## src/rtl/fb_rect_writer.sv

```systemverilog
// rtl/fb_rect_writer.sv - rectangle-fill / vsync-aligned swap command producer for the frame buffer write port
// Optional clipping at command accept when FB_RECT_WRITER_CLIP_EN is defined.
module fb_rect_writer #(
  parameter int FB_WIDTH  = 320,
  parameter int FB_HEIGHT = 180,
  localparam int FB_SIZE  = $clog2(FB_WIDTH * FB_HEIGHT),
  localparam int XW       = $clog2(FB_WIDTH),
  localparam int YW       = $clog2(FB_HEIGHT)
) (
  input  logic               clk_in,
  input  logic               rst_n_in,
  input  logic               cmd_valid,
  output logic               cmd_ready,
  input  logic               cmd_op,
  input  logic [XW-1:0]      cmd_x,
  input  logic [YW-1:0]      cmd_y,
  input  logic [XW-1:0]      cmd_w,
  input  logic [YW-1:0]      cmd_h,
  input  logic [15:0]        cmd_color,
  input  logic               vsync_in,
  output logic [15:0]        write_data,
  output logic [FB_SIZE-1:0] write_addr,
  output logic               write_enable,
  output logic               swap_buffer,
  output logic               busy
);

  typedef enum logic [1:0] {IDLE, FILL, SWAP_WAIT, SWAP_DONE} state_t;

  state_t             state;
  logic               vsync_prev;
  logic [XW-1:0]      col;
  logic [XW-1:0]      w_last;
  logic [YW-1:0]      row;
  logic [YW-1:0]      h_last;
  logic [FB_SIZE-1:0] row_base;
  logic [XW-1:0]      eff_w;
  logic [YW-1:0]      eff_h;
  logic [FB_SIZE-1:0] start_addr;

  always_comb begin
    eff_w = '0;
    eff_h = '0;
`ifdef FB_RECT_WRITER_CLIP_EN
    if (cmd_x < XW'(FB_WIDTH) && cmd_y < YW'(FB_HEIGHT)) begin
      eff_w = (cmd_w > XW'(FB_WIDTH) - cmd_x) ? XW'(FB_WIDTH) - cmd_x : cmd_w;
      eff_h = (cmd_h > YW'(FB_HEIGHT) - cmd_y) ? YW'(FB_HEIGHT) - cmd_y : cmd_h;
    end
`else
    eff_w = cmd_w;
    eff_h = cmd_h;
`endif
  end

  // The only multiply sits at accept; the per-row step inside the fill is an add.
  assign start_addr = FB_SIZE'(cmd_x) + FB_SIZE'(cmd_y) * FB_SIZE'(FB_WIDTH);

  always_ff @(posedge clk_in or negedge rst_n_in) begin
    if (!rst_n_in) begin
      state        <= IDLE;
      cmd_ready    <= 1'b1;
      busy         <= 1'b0;
      write_enable <= 1'b0;
      swap_buffer  <= 1'b0;
      write_addr   <= '0;
      write_data   <= '0;
      vsync_prev   <= 1'b0;
      col          <= '0;
      row          <= '0;
      w_last       <= '0;
      h_last       <= '0;
      row_base     <= '0;
    end else begin
      vsync_prev <= vsync_in;
      case (state)
        IDLE: begin
          write_enable <= 1'b0;
          swap_buffer  <= 1'b0;
          if (cmd_valid && cmd_ready) begin
            if (cmd_op) begin
              state     <= SWAP_WAIT;
              cmd_ready <= 1'b0;
              busy      <= 1'b1;
            end else if (eff_w != '0 && eff_h != '0) begin
              state        <= FILL;
              cmd_ready    <= 1'b0;
              busy         <= 1'b1;
              write_enable <= 1'b1;
              write_addr   <= start_addr;
              row_base     <= start_addr;
              write_data   <= cmd_color;
              col          <= '0;
              row          <= '0;
              w_last       <= eff_w - 1'b1;
              h_last       <= eff_h - 1'b1;
            end
          end
        end
        FILL: begin
          if (col == w_last) begin
            if (row == h_last) begin
              write_enable <= 1'b0;
              state        <= IDLE;
              cmd_ready    <= 1'b1;
              busy         <= 1'b0;
            end else begin
              col        <= '0;
              row        <= row + 1'b1;
              row_base   <= row_base + FB_SIZE'(FB_WIDTH);
              write_addr <= row_base + FB_SIZE'(FB_WIDTH);
            end
          end else begin
            col        <= col + 1'b1;
            write_addr <= write_addr + 1'b1;
          end
        end
        SWAP_WAIT: begin
          // vsync_prev was loaded in the accept cycle, so an edge landing there is ignored.
          if (vsync_in && !vsync_prev) begin
            swap_buffer <= 1'b1;
            state       <= SWAP_DONE;
          end
        end
        SWAP_DONE: begin
          swap_buffer <= 1'b0;
          state       <= IDLE;
          cmd_ready   <= 1'b1;
          busy        <= 1'b0;
        end
        default: state <= IDLE;
      endcase
    end
  end

endmodule

```

## config.mk

```make
export PLATFORM = ihp-sg13g2
export DESIGN_NAME = fb_rect_writer
export DESIGN_NICKNAME = d
export VERILOG_FILES = /design/src/rtl/fb_rect_writer.sv
export SDC_FILE = /design/constraint.sdc
export NUM_CORES = 1
export LEC_CHECK = 0
export BUFFER_PORTS_ARGS = -buffer_cell sg13g2_buf_2
export CELL_PAD_IN_SITES_DETAIL_PLACEMENT = 1
export CELL_PAD_IN_SITES_GLOBAL_PLACEMENT = 2
export CORE_ASPECT_RATIO = 0.75
export CORE_MARGIN = 25
export CORE_UTILIZATION = 40
export DETAILED_ROUTE_END_ITERATION = 10
export HOLD_SLACK_MARGIN = 0.15
export PLACE_DENSITY_LB_ADDON = 0.3
export SLEW_MARGIN = 15
export SYNTH_ARGS = -nofsm -noshare
export SYNTH_HDL_FRONTEND = slang
export SYNTH_SLANG_ARGS = --single-unit
```

## constraint.sdc

```tcl
create_clock -name clk_in -period 4.2 [get_ports clk_in]
set_input_delay 0.42 -clock clk_in [delete_from_list [all_inputs] [get_ports clk_in]]
set_output_delay 0.42 -clock clk_in [all_outputs]
set_load 0.1 [all_outputs]
```

# == Yosys cells after proc, flatten, opt, wreduce, memory -nomap -nowiden ==
# Index checks and enable logic that the tools add are counted.
# word_totals
input_bits,55
output_inout_bits,36
ff_bits,89
word_cells,99
# op_classes
n_reduce_logical,18
multipliers,1
n_mux,45
n_eq_ne,14
bitwise_logic,1
n_addsub,7
# op_table
operator,n
16-bit two-way mux,6
16-bit one-hot mux with 2 select lines,2
9-bit two-way mux,5
8-bit two-way mux,5
9-bit one-hot mux with 2 select lines,1
"16-bit by 1-bit adder with 16-bit output, second input constant",1
"16-bit by 9-bit adder with 16-bit output, second input constant",1
9-bit by 16-bit adder with 16-bit output,1
8-bit one-hot mux with 2 select lines,1
5-bit AND reduction,3
1-bit two-way mux,14
"2-bit != test, second input constant",7
2-bit two-way mux,6
"8-bit by 3-bit multiplier with 10-bit output, second input constant",1
"9-bit by 1-bit adder with 9-bit output, second input constant",1
9-bit == test,1
9-bit nonzero test,1
"9-bit by 1-bit subtractor with 9-bit output, second input constant",1
"8-bit by 1-bit adder with 8-bit output, second input constant",1
8-bit == test,1
2-bit one-hot mux with 4 select lines,1
8-bit nonzero test,1
"8-bit by 1-bit subtractor with 8-bit output, second input constant",1
"3-bit != test, second input constant",2
15 further kinds,21

# == Logic depth before layout (Yosys ltp) ==
# Gate-level depths: netlist of the first run.
# depth
ltp_word,6
ltp_mapped,11
mapped_depth_nobuf,7

# == Worst setup path before layout of the first run ==
# OpenSTA, ideal clock, no wires.
# synth_path
path_kind,register to register
start,reg write_addr[0]
end,reg write_addr[13]
path_buffers,2
setup_slack_ns,2.484
path_stages_with_launch,10
t_arrival_ns,1.590
period_less_slack_ns,1.716
required_time_ns,4.073
setup_ns,0.127
path_cell_list,dfrbpq_1 -> buf_2 -> nand4_1 -> buf_1 -> nor4_1 -> nand2_1 -> xnor2_1 -> mux2_1 -> a21oi_1 -> a22oi_1
# synth_between
elab_chain_len,3
# synth_lines
item,line_no,text
"start, declared",22,"output logic [FB_SIZE-1:0] write_addr,"
"start signal, assigned",89,write_addr <= start_addr;
"start signal, assigned",110,write_addr <= row_base + FB_SIZE'(FB_WIDTH);
"start signal, assigned",114,write_addr <= write_addr + 1'b1;
16-bit by 1-bit adder with 16-bit output,114,
16-bit two-way mux,100,if (col == w_last) begin
16-bit one-hot mux with 2 select lines,75,case (state)
# No other way between the ends.
# A chain may end at the register's enable or synchronous reset.

# == Worst setup path after layout of the first run ==
# layout_path
start,reg col[5]
end,reg write_addr[0]
# layout_between
elab_chain_len,3
elab_cells_between_ends,5
classes_between,2 x eq/ne; 2 x mux; 1 x reduce/logical
# layout_lines
item,line_no,text
"start, declared",32,logic [XW-1:0] col;
"start signal, assigned",113,col <= col + 1'b1;
9-bit == test (*),100,
3-bit != test (no source line) or 16-bit two-way mux (tied branches),-,
5-bit AND reduction (no source line) or 16-bit one-hot mux with 2 select lines (tied branches),-,
# Every way passes the cells marked *; elsewhere a longest branch is shown, timed or not.

==> results.py, run 1 <==
metrics = {
    "cells_and_area": {
        "nets": 851,
        "syn2layout_area_growth_pct": 13.0,
        "diodes": 0,
        "instances_no_fill": 801,
        "most-common-layout-cells": "101 x o21ai_1, 90 x buf_2, 89 x dfrbpq_1",
        "final_common_cell": "o21ai_1",
        "drive_above_1_share_pct": 13.9,
    },
    "sta": {
        "setup_viol": 0,
        "final_hold_viol_count": 0,
        "drv_slew": 0,
        "rsz0062_at_grt": "false",
        "drv_fanout": 1,
        "skew_ps": 5.36,
        "relSlewSlack_pct": 74.7,
        "setup_tns_ps": 0,
        "period_needed_ps": 2560,
        "fmax_ghz": 0.390,
        "period_share_pct": 61.0,
        "worst_slew_pin_slew_ps": 635,
    },
    "yosys": {
        "syn_inst": 686,
        "synth-seq-cells": 89,
        "yosysSeqAreaShare_pct": 41.3,
        "synth.cell_area_um2": 10600,
        "synth_cell_types": 32,
        "syn_avg_cell_area_um2": 15.4,
        "synth.net_count": 741,
        "ys.warnings.count": 1,
        "synth_ff_type": "dfrbpq_1",
    },
    "power_and_ir_drop": {
        "seq_power_share_pct": 46.4,
        "pwr-share-clk_pct": 22.5,
        "p_switching_mw": 1.25,
        "p_int_mw": 2.49,
        "finalPower_mw": 3.74,
        "leakagePower_nw": 844,
        "swShare_pct": 33.5,
        "pwr-share-comb_pct": 31.1,
        "ir_drop_v": 0.00674,
        "power.density_nw_per_um2": 313,
    },
    "clocking": {
        "ctsHoldBuffers": 0,
        "cts_tree": "built",
        "post-cts-setup-buffers": 0,
        "post_cts_resized": 0,
        "clk_latency_ps": 300,
        "clockBufferDepth": 2,
        "clkTransAtPathRegs_ps": 30,
        "cts.sinks": 89,
        "cts_made_buffers": 17,
        "h-tree-depth": 4,
        "root_buffer": "buf_8",
    },
    "global_routing": {
        "grt_pass1_vias": 5593,
        "grt_max_degree": 17,
        "grt_pass1_wl_mm": 37.8,
        "grt.total_usage_pct": 7.02,
        "overflow": 0,
        "antenna_found_initial": 0,
    },
    "floorplan": {
        "initial_core_util_pct": 41.5,
        "die_x_um": 238,
        "fp.coreArea_um2": 25500,
        "die-area_um2": 45300,
        "taps": 0,
        "die_height_um": 191,
        "row_count": 36,
        "ios": 91,
    },
    "critical_path": {
        "crit_slowest_cell": "a221oi_1",
        "cpMostUsedCell": "buf_1",
        "crit_fanout": 8,
        "reg2reg_slack_ps": 1640,
        "crit_required_ps": 4380,
        "critPathBufInv": 3,
        "cp-end-kind": "register",
        "cp.arrival_ps": 2740,
        "worstSetupPathType": "reg2reg",
        "cp_top_family": "simple AND/OR/NAND/NOR gates",
        "cp_cell_sequence": "xor2_1 -> nor3_1 -> nand4_1 -> a221oi_1 -> buf_1 -> buf_1 -> buf_1 -> nand2b_1 -> o21ai_1 -> nor2_1",
        "setup.worst_path.start_class": "register",
        "crit_path_max_incr_delay_ps": 580,
    },
    "routing": {
        "post_drt_wl_per_cell_um": 29.5,
        "routed_wl_mm": 23.7,
        "avgViaCountPerCell": 6.42,
        "num_vias": 5142,
        "drtPass1Iterations": 6,
        "antenna_left": 0,
        "first_iter_violations": 237,
        "drcViolationCount": 0,
    },
    "worst_hold_path": {
        "hold_class": "in2reg",
    },
    "outcome": {
        "violations": "fanout limit",
        "outcome": "finished, violations left",
    },
    "place": {
        "globalplace.congestion": 0.494,
        "io_buffers": 90,
        "place_hpwl_mm": 19.0,
        "placed_cells": 777,
    },
    "run": {
        "cap_violations": 0,
    },
}
[synth_stat cells (2+ instances only)]
cell type    n  share of area, %
a21o_1      10               1.2
a21oi_1     40               3.4
a221oi_1    14               1.9
a22oi_1     19               2.0
and2_1      16               1.4
and4_1       5              0.69
buf_1       16               1.1
buf_2       27               2.3
buf_4       10               1.4
buf_8        5               1.1
dfrbpq_1    89                41
inv_1       22               1.1
mux2_1      35               6.0
nand2_1     76               5.2
nand2b_1     8              0.69
nand3_1     18               1.5
nand3b_1     5              0.60
nand4_1      5              0.52
nor2_1      40               2.7
nor2_2       2              0.21
nor2b_1     20               1.7
nor3_1      14               1.2
nor4_1       5              0.52
nor4_2       2              0.41
o21ai_1    101               8.7
or2_1        8              0.69
or3_1        5              0.60
or4_1        4              0.55
xnor2_1     32               4.4
xor2_1      31               4.3
[power by group through the flow]
stage                     logic [mW]  registers (mW)  clock network, mW
after detailed placement        1.16            1.74                  0
after global routing            1.26            1.77              0.892
after floorplan                0.565            2.05                  0
final                           1.16            1.73              0.842
after global placement          1.14            1.73                  0
after CTS                       1.17            1.74              0.857
[sequential cells by signal, indices dropped and copies added (netlist names)]
name / count
row_base: 16
write_addr: 16
write_data: 16
col: 9
w_last: 9
h_last: 8
row: 8
state: 2
busy: 1
cmd_ready: 1
swap_buffer: 1
vsync_prev: 1
write_enable: 1
[routing by layer]
layer / global-route usage (%) / share of wire, % / vias to the layer above / routed length, um
Metal1: - / - / 2660 / -
Metal2: 16.8 / 54 / 2457 / 12700
Metal3: 11.8 / 46 / 25 / 10900
Metal4: 0 / 0.31 / 0 / 73
Metal5: 0 / 0 / - / 0
[layout make-up]
type                       instances  area (um2)
clock inverter                     7        38.1
sequential                        89        4360
clock buffer                      17         749
timing repair buffer             150        1250
fill                            1763       13500
multi-input combinational        516        5410
inverter                          22         120
[stage by stage]
step | instance area [um2] | setup slack, ps | hold slack [ps] | utilization (%)
4_1_cts | 11900 | 1730 | 202 | 46.8
3_5_place_dp | 11100 | 1600 | 280 | 43.8
2_1_floorplan | 10600 | 2480 | 262 | -
6_report | 11900 | 1640 | 214 | 46.8
3_3_place_gp | 11100 | 1690 | 273 | 43.8
5_1_grt | 11900 | 1460 | 182 | 46.8
[worst paths after layout]
kind / start / to / depth (start not counted)
min reg2reg: busy$_DFFE_PN0P_ / busy$_DFFE_PN0P_ / 2
max in group asynchronous: rst_n_in / write_data[8]$_DFFE_PN0P_ / 6
min in group asynchronous: rst_n_in / write_data[0]$_DFFE_PN0P_ / 1
max reg2reg: col[5]$_DFFE_PN0P_ / write_addr[0]$_DFFE_PN0P_ / 10
min: vsync_in / vsync_prev$_DFF_PN0_ / 1
max: col[5]$_DFFE_PN0P_ / write_addr[0]$_DFFE_PN0P_ / 10
[cell families after synthesis]
kind of cell,share of synthesized area [%]
AOI/OAI and AO/OA,17.2
DFF,41.3
buffers and inverters,7.47
muxes,6.01
xor gates and xnor gates,8.66
and+or+nand+nor,19.4
(Power assumes the default switching activity.)
==> inputs of run 2 (changes only) <==
--- a/config.mk
+++ b/config.mk
@@ -10,7 +10,7 @@
 export CELL_PAD_IN_SITES_GLOBAL_PLACEMENT = 2
 export CORE_ASPECT_RATIO = 0.75
 export CORE_MARGIN = 25
-export CORE_UTILIZATION = 40
+export CORE_UTILIZATION = 38
 export DETAILED_ROUTE_END_ITERATION = 10
 export HOLD_SLACK_MARGIN = 0.15
 export PLACE_DENSITY_LB_ADDON = 0.3
==> constraint.sdc (replaced) <==
create_clock -name clk_in -period 2.6 [get_ports clk_in]
set_input_delay 0.26 -clock clk_in [delete_from_list [all_inputs] [get_ports clk_in]]
set_output_delay 0.26 -clock clk_in [all_outputs]
set_load 0.1 [all_outputs]
==> results.py, run 2 (synthesis gave the netlist of run 1 again) <==
metrics = {
    "sta": {
        "setup_tns_ps": 0,
        "fmax_ghz": 0.504,
        "holdWs_ps": 176,
        "period_needed_ps": 1980,
        "worst_slew_pin_slew_ps": 478,
        "relSlewSlack_pct": 80.9,
        "setup_ws_ps": 617,
        "period_share_pct": 76.3,
        "drv_fanout": 1,
        "drv_slew": 0,
        "rsz0062_at_grt": "false",
        "setup_viol": 0,
        "final_hold_viol_count": 0,
        "skew_ps": 4.36,
    },
    "global_routing": {
        "grt.total_usage_pct": 7.01,
        "overflow": 0,
        "grt_pass1_vias": 5770,
        "antenna_found_initial": 0,
        "grt_pass1_wl_mm": 38.6,
        "grt_max_degree": 17,
    },
    "place": {
        "place_ws_ps": 679,
        "io_buffers": 90,
        "place_hpwl_mm": 19.1,
        "placed_area_um2": 11200,
        "placed_cells": 781,
        "globalplace.congestion": 0.505,
    },
    "floorplan": {
        "row_count": 37,
        "die-area_um2": 47100,
        "fp.coreArea_um2": 26900,
        "ios": 91,
        "die_height_um": 194,
        "die_x_um": 243,
        "taps": 0,
        "initial_core_util_pct": 39.3,
    },
    "critical_path": {
        "crit_fanout": 8,
        "crit_required_ps": 2760,
        "cp-end-kind": "register",
        "worstSetupPathType": "in2reg",
        "r2r-start": "col[5]$_DFFE_PN0P_",
        "setup.worst_path.start_class": "input pin",
        "crit_path_max_incr_delay_ps": 360,
        "cpMostUsedCell": "buf_1",
        "reg2reg_slack_ps": 730,
        "rr_endpoint": "row_base[6]$_DFFE_PN0P_",
        "cp_cell_sequence": "dlygate4sd3_1 -> buf_2 -> or4_1 -> or3_1 -> nand3_1 -> buf_1 -> buf_1 -> buf_2 -> buf_1 -> nand2_1 -> o21ai_1",
        "r2r_cells": 6,
        "cp.arrival_ps": 2150,
        "crit_slowest_cell": "dlygate4sd3_1",
    },
    "routing": {
        "avgViaCountPerCell": 6.32,
        "num_vias": 5236,
        "drtPass1Iterations": 4,
        "antenna_left": 0,
        "routed_wl_mm": 24.3,
        "first_iter_violations": 425,
        "drcViolationCount": 0,
        "post_drt_wl_per_cell_um": 29.3,
    },
    "cells_and_area": {
        "final_core_util_pct": 46.0,
        "diodes": 0,
        "stdcell_area_um2": 12400,
        "syn2layout_area_growth_pct": 17.0,
        "most-common-layout-cells": "101 x o21ai_1, 93 x buf_2, 89 x dfrbpq_1",
        "nets": 879,
        "drive_above_1_share_pct": 13.8,
        "largestRegisters": "row_base (16), write_addr (16), write_data (16)",
        "final_common_cell": "o21ai_1",
        "instances_no_fill": 829,
    },
    "clocking": {
        "clockBufferDepth": 2,
        "cts_made_buffers": 17,
        "clkTransAtPathRegs_ps": 30,
        "cts_tree": "built",
        "post_cts_resized": 0,
        "root_buffer": "buf_8",
        "ctsHoldBuffers": 24,
        "h-tree-depth": 4,
        "post-cts-setup-buffers": 0,
        "clk_latency_ps": 290,
        "cts.sinks": 89,
    },
    "power_and_ir_drop": {
        "leakagePower_nw": 908,
        "ir_drop_v": 0.00780,
        "power.density_nw_per_um2": 489,
        "finalPower_mw": 6.05,
    },
    "worst_hold_path": {
        "hold_start": "cmd_x[5]",
        "min_path_cells": 3,
        "min_to": "row_base[5]$_DFFE_PN0P_",
        "hold_class": "in2reg",
    },
    "run": {
        "cap_violations": 0,
    },
    "outcome": {
        "outcome": "finished, violations left",
        "violations": "fanout limit",
    },
}
run 2: cell types whose count changed in the layout (fill, tap and decap cells not counted):
| cell | change |
|---|---|
| dlygate4sd3_1 | +24 |
| buf_2 | +3 |
| buf_1 | +1 |
run 2: worst max-delay path by stage:
stage                              startpoint                         end  slack, ps  cells past startpoint
floorplan           write_addr[0]$_DFFE_PN0P_  write_addr[13]$_DFFE_PN0P_        880                      9
global placement                     cmd_w[0]  write_addr[11]$_DFFE_PN0P_        740                     10
detailed placement                   cmd_w[0]     row_base[4]$_DFFE_PN0P_        680                     10
CTS                                  cmd_w[0]     row_base[5]$_DFFE_PN0P_        630                     11
global route                         cmd_w[0]  write_addr[11]$_DFFE_PN0P_        500                     11
finish                               cmd_w[0]     row_base[5]$_DFFE_PN0P_        620                     11
run 2: metal layers:
| layer | vias up | routed length, um | GRT usage, % |
|---|---|---|---|
| Metal5 | - | 0 | 0 |
| Metal4 | 0 | 376 | 0.113 |
| Metal3 | 48 | 10700 | 11.3 |
| Metal2 | 2465 | 13200 | 17.3 |
| Metal1 | 2723 | - | - |
run 2: power by group:
| group | internal (mW) | switching (mW) |
|---|---|---|
| Sequential | 2.48 | 0.310 |
| Clock | 0.928 | 0.434 |
| Combinational | 0.629 | 1.27 |
run 2: final cells by class:
class / count / area, um2
clock buffers: 17 / 749
fillers: 1853 / 14500
repair buffers: 178 / 1680
multi-input cells: 516 / 5410
flip-flops and latches: 89 / 4360
inverters: 22 / 120
clock inverters: 7 / 38.1
run 2: critical path: cells and delay by family:
kind	cells	cell delay, ps
buffers and inverters	6	1150
AO/OA/AOI/OAI	1	40
AND/OR/NAND/NOR	4	700
==> inputs of run 3 (changes only) <==
==> constraint.sdc (replaced) <==
create_clock -name clk_in -period 2.01 [get_ports clk_in]
set_input_delay 0.201 -clock clk_in [delete_from_list [all_inputs] [get_ports clk_in]]
set_output_delay 0.201 -clock clk_in [all_outputs]
set_load 0.1 [all_outputs]
==> results.py, run 3 (synthesis gave the netlist of run 1 again) <==
metrics = {
    "cells_and_area": {
        "final_common_cell": "o21ai_1",
        "nets": 900,
        "instances_no_fill": 850,
        "diodes": 0,
        "drive_above_1_share_pct": 13.4,
        "largestRegisters": "row_base (16), write_addr (16), write_data (16)",
        "most-common-layout-cells": "101 x o21ai_1, 91 x buf_2, 89 x dfrbpq_1",
        "syn2layout_area_growth_pct": 19.6,
    },
    "routing": {
        "num_vias": 5263,
        "post_drt_wl_per_cell_um": 28.9,
        "first_iter_violations": 265,
        "drcViolationCount": 0,
        "avgViaCountPerCell": 6.19,
        "wl_metal2_mm": 13.5,
        "antenna_left": 0,
        "dr_wl_metal4_um": 128,
        "drtPass1Iterations": 4,
        "wl_metal3_mm": 10.9,
        "routed_wl_mm": 24.5,
    },
    "clocking": {
        "clk_latency_ps": 300,
        "ctsHoldBuffers": 34,
        "clkTransAtPathRegs_ps": 30,
        "post_cts_resized": 0,
        "cts_made_buffers": 17,
        "h-tree-depth": 4,
        "cts.sinks": 89,
        "root_buffer": "buf_8",
        "post-cts-setup-buffers": 0,
        "cts_tree": "built",
        "clockBufferDepth": 2,
    },
    "critical_path": {
        "cp-end-kind": "register",
        "crit_path_end": "write_addr[11]$_DFFE_PN0P_",
        "crit_fanout": 8,
        "crit_start": "cmd_w[0]",
        "r2r_cells": 7,
        "crit_cells": 10,
        "worstSetupPathType": "in2reg",
        "crit_path_max_incr_delay_ps": 360,
        "reg2reg_slack_ps": 270,
        "crit_slowest_cell": "dlygate4sd3_1",
        "critPathBufInv": 4,
        "cp.arrival_ps": 2030,
        "r2r-start": "write_addr[0]$_DFFE_PN0P_",
        "crit_required_ps": 2180,
        "cpMostUsedCell": "buf_1",
        "cp_cell_sequence": "dlygate4sd3_1 -> buf_2 -> or4_1 -> or3_1 -> and2_1 -> a221oi_1 -> buf_1 -> buf_1 -> o21ai_1 -> a22oi_1",
        "setup.worst_path.start_class": "input pin",
        "rr_endpoint": "write_addr[15]$_DFFE_PN0P_",
        "cp_top_family": "buffers and inverters",
    },
    "floorplan": {
        "ios": 91,
        "die_x_um": 243,
        "die_height_um": 194,
        "initial_core_util_pct": 39.3,
        "die-area_um2": 47100,
        "row_count": 37,
        "taps": 0,
        "fp.coreArea_um2": 26900,
    },
    "run": {
        "cap_violations": 0,
    },
    "sta": {
        "drv_slew": 0,
        "period_share_pct": 92.8,
        "setup_tns_ps": 0,
        "drv_fanout": 1,
        "skew_ps": 7.60,
        "final_hold_viol_count": 0,
        "rsz0062_at_grt": "false",
        "relSlewSlack_pct": 77.8,
        "period_needed_ps": 1870,
        "fmax_ghz": 0.536,
        "setup_viol": 0,
        "worst_slew_pin_slew_ps": 556,
    },
    "power_and_ir_drop": {
        "leakagePower_nw": 894,
        "ir_drop_v": 0.0142,
        "power.density_nw_per_um2": 623,
    },
    "global_routing": {
        "metal4_usage_pct": 0,
        "grt_pass1_wl_mm": 38.7,
        "grt_util_metal3_pct": 11.3,
        "grt.total_usage_pct": 6.99,
        "antenna_found_initial": 0,
        "grt_pass1_vias": 5868,
        "overflow": 0,
        "busiest_layer": "Metal2",
        "grtUsagemetal2_pct": 17.3,
        "grt_max_degree": 17,
    },
    "place": {
        "io_buffers": 90,
        "placed_cells": 792,
        "place_hpwl_mm": 19.3,
        "globalplace.congestion": 0.503,
    },
    "worst_hold_path": {
        "hold_class": "in2reg",
        "hold_start": "cmd_w[6]",
    },
    "outcome": {
        "violations": "fanout limit",
        "outcome": "finished, violations left",
    },
}
run 3: changes by cell type in the layout (fill, tap and decap cells not counted):
cell and change:
dlygate4sd3_1 +10, buf_2 -2, buf_1 +11, buf_8 +2
run 3: metrics by stage:
step	power [mW]	cell area [um2]	hold WS [ps]	worst slack (ps)	util [%]
floorplan	5.48	10600	233	294	-
global placement	6.00	11300	274	279	42.0
detailed placement	6.08	11300	278	216	42.0
CTS	7.92	12600	152	167	47.0
global route	8.24	12600	168	45.8	47.0
finish	7.87	12600	154	144	47.0
run 3: where the power goes:
group	internal [mW]	total [mW]	switching [mW]
Combinational	0.837	2.48	1.64
Sequential	3.21	3.62	0.414
Clock	1.20	1.77	0.565
Total	5.25	7.87	2.62
run 3: metal layers:
layer / share of wire [%] / vias to the layer above
Metal5: 0.057 / -
Metal4: 0.52 / 3
Metal3: 44 / 32
Metal1: - / 2768
Metal2: 55 / 2460
run 3: layout make-up:
class | instances | area [um2]
fill | 1845 | 14200
clock buffer | 17 | 749
clock inverter | 7 | 38.1
timing repair buffer | 199 | 1950
inverter | 22 | 120
multi-input combinational | 516 | 5410
sequential | 89 | 4360
run 3: how the worst min path moves through the flow:
| stage | end | slack (ps) | cells after the start |
|---|---|---|---|
| 3_5_place_dp | row_base[5]$_DFFE_PN0P_ | 280 | 2 |
| 3_3_place_gp | row_base[4]$_DFFE_PN0P_ | 270 | 2 |
| 6_report | w_last[6]$_DFFE_PN0P_ | 150 | 3 |
| 4_1_cts | w_last[6]$_DFFE_PN0P_ | 150 | 3 |
| 2_1_floorplan | vsync_prev$_DFF_PN0_ | 230 | 0 |
| 5_1_grt | w_last[6]$_DFFE_PN0P_ | 170 | 3 |
run 3: worst register-to-register path, stage by stage (launching register included):
cell	delay, ps
dfrbpq_1	260
nand4_1	270
nor4_1	540
nand3_1	180
mux2_1	150
a21o_1	120
o21ai_1	50
o21ai_1	60
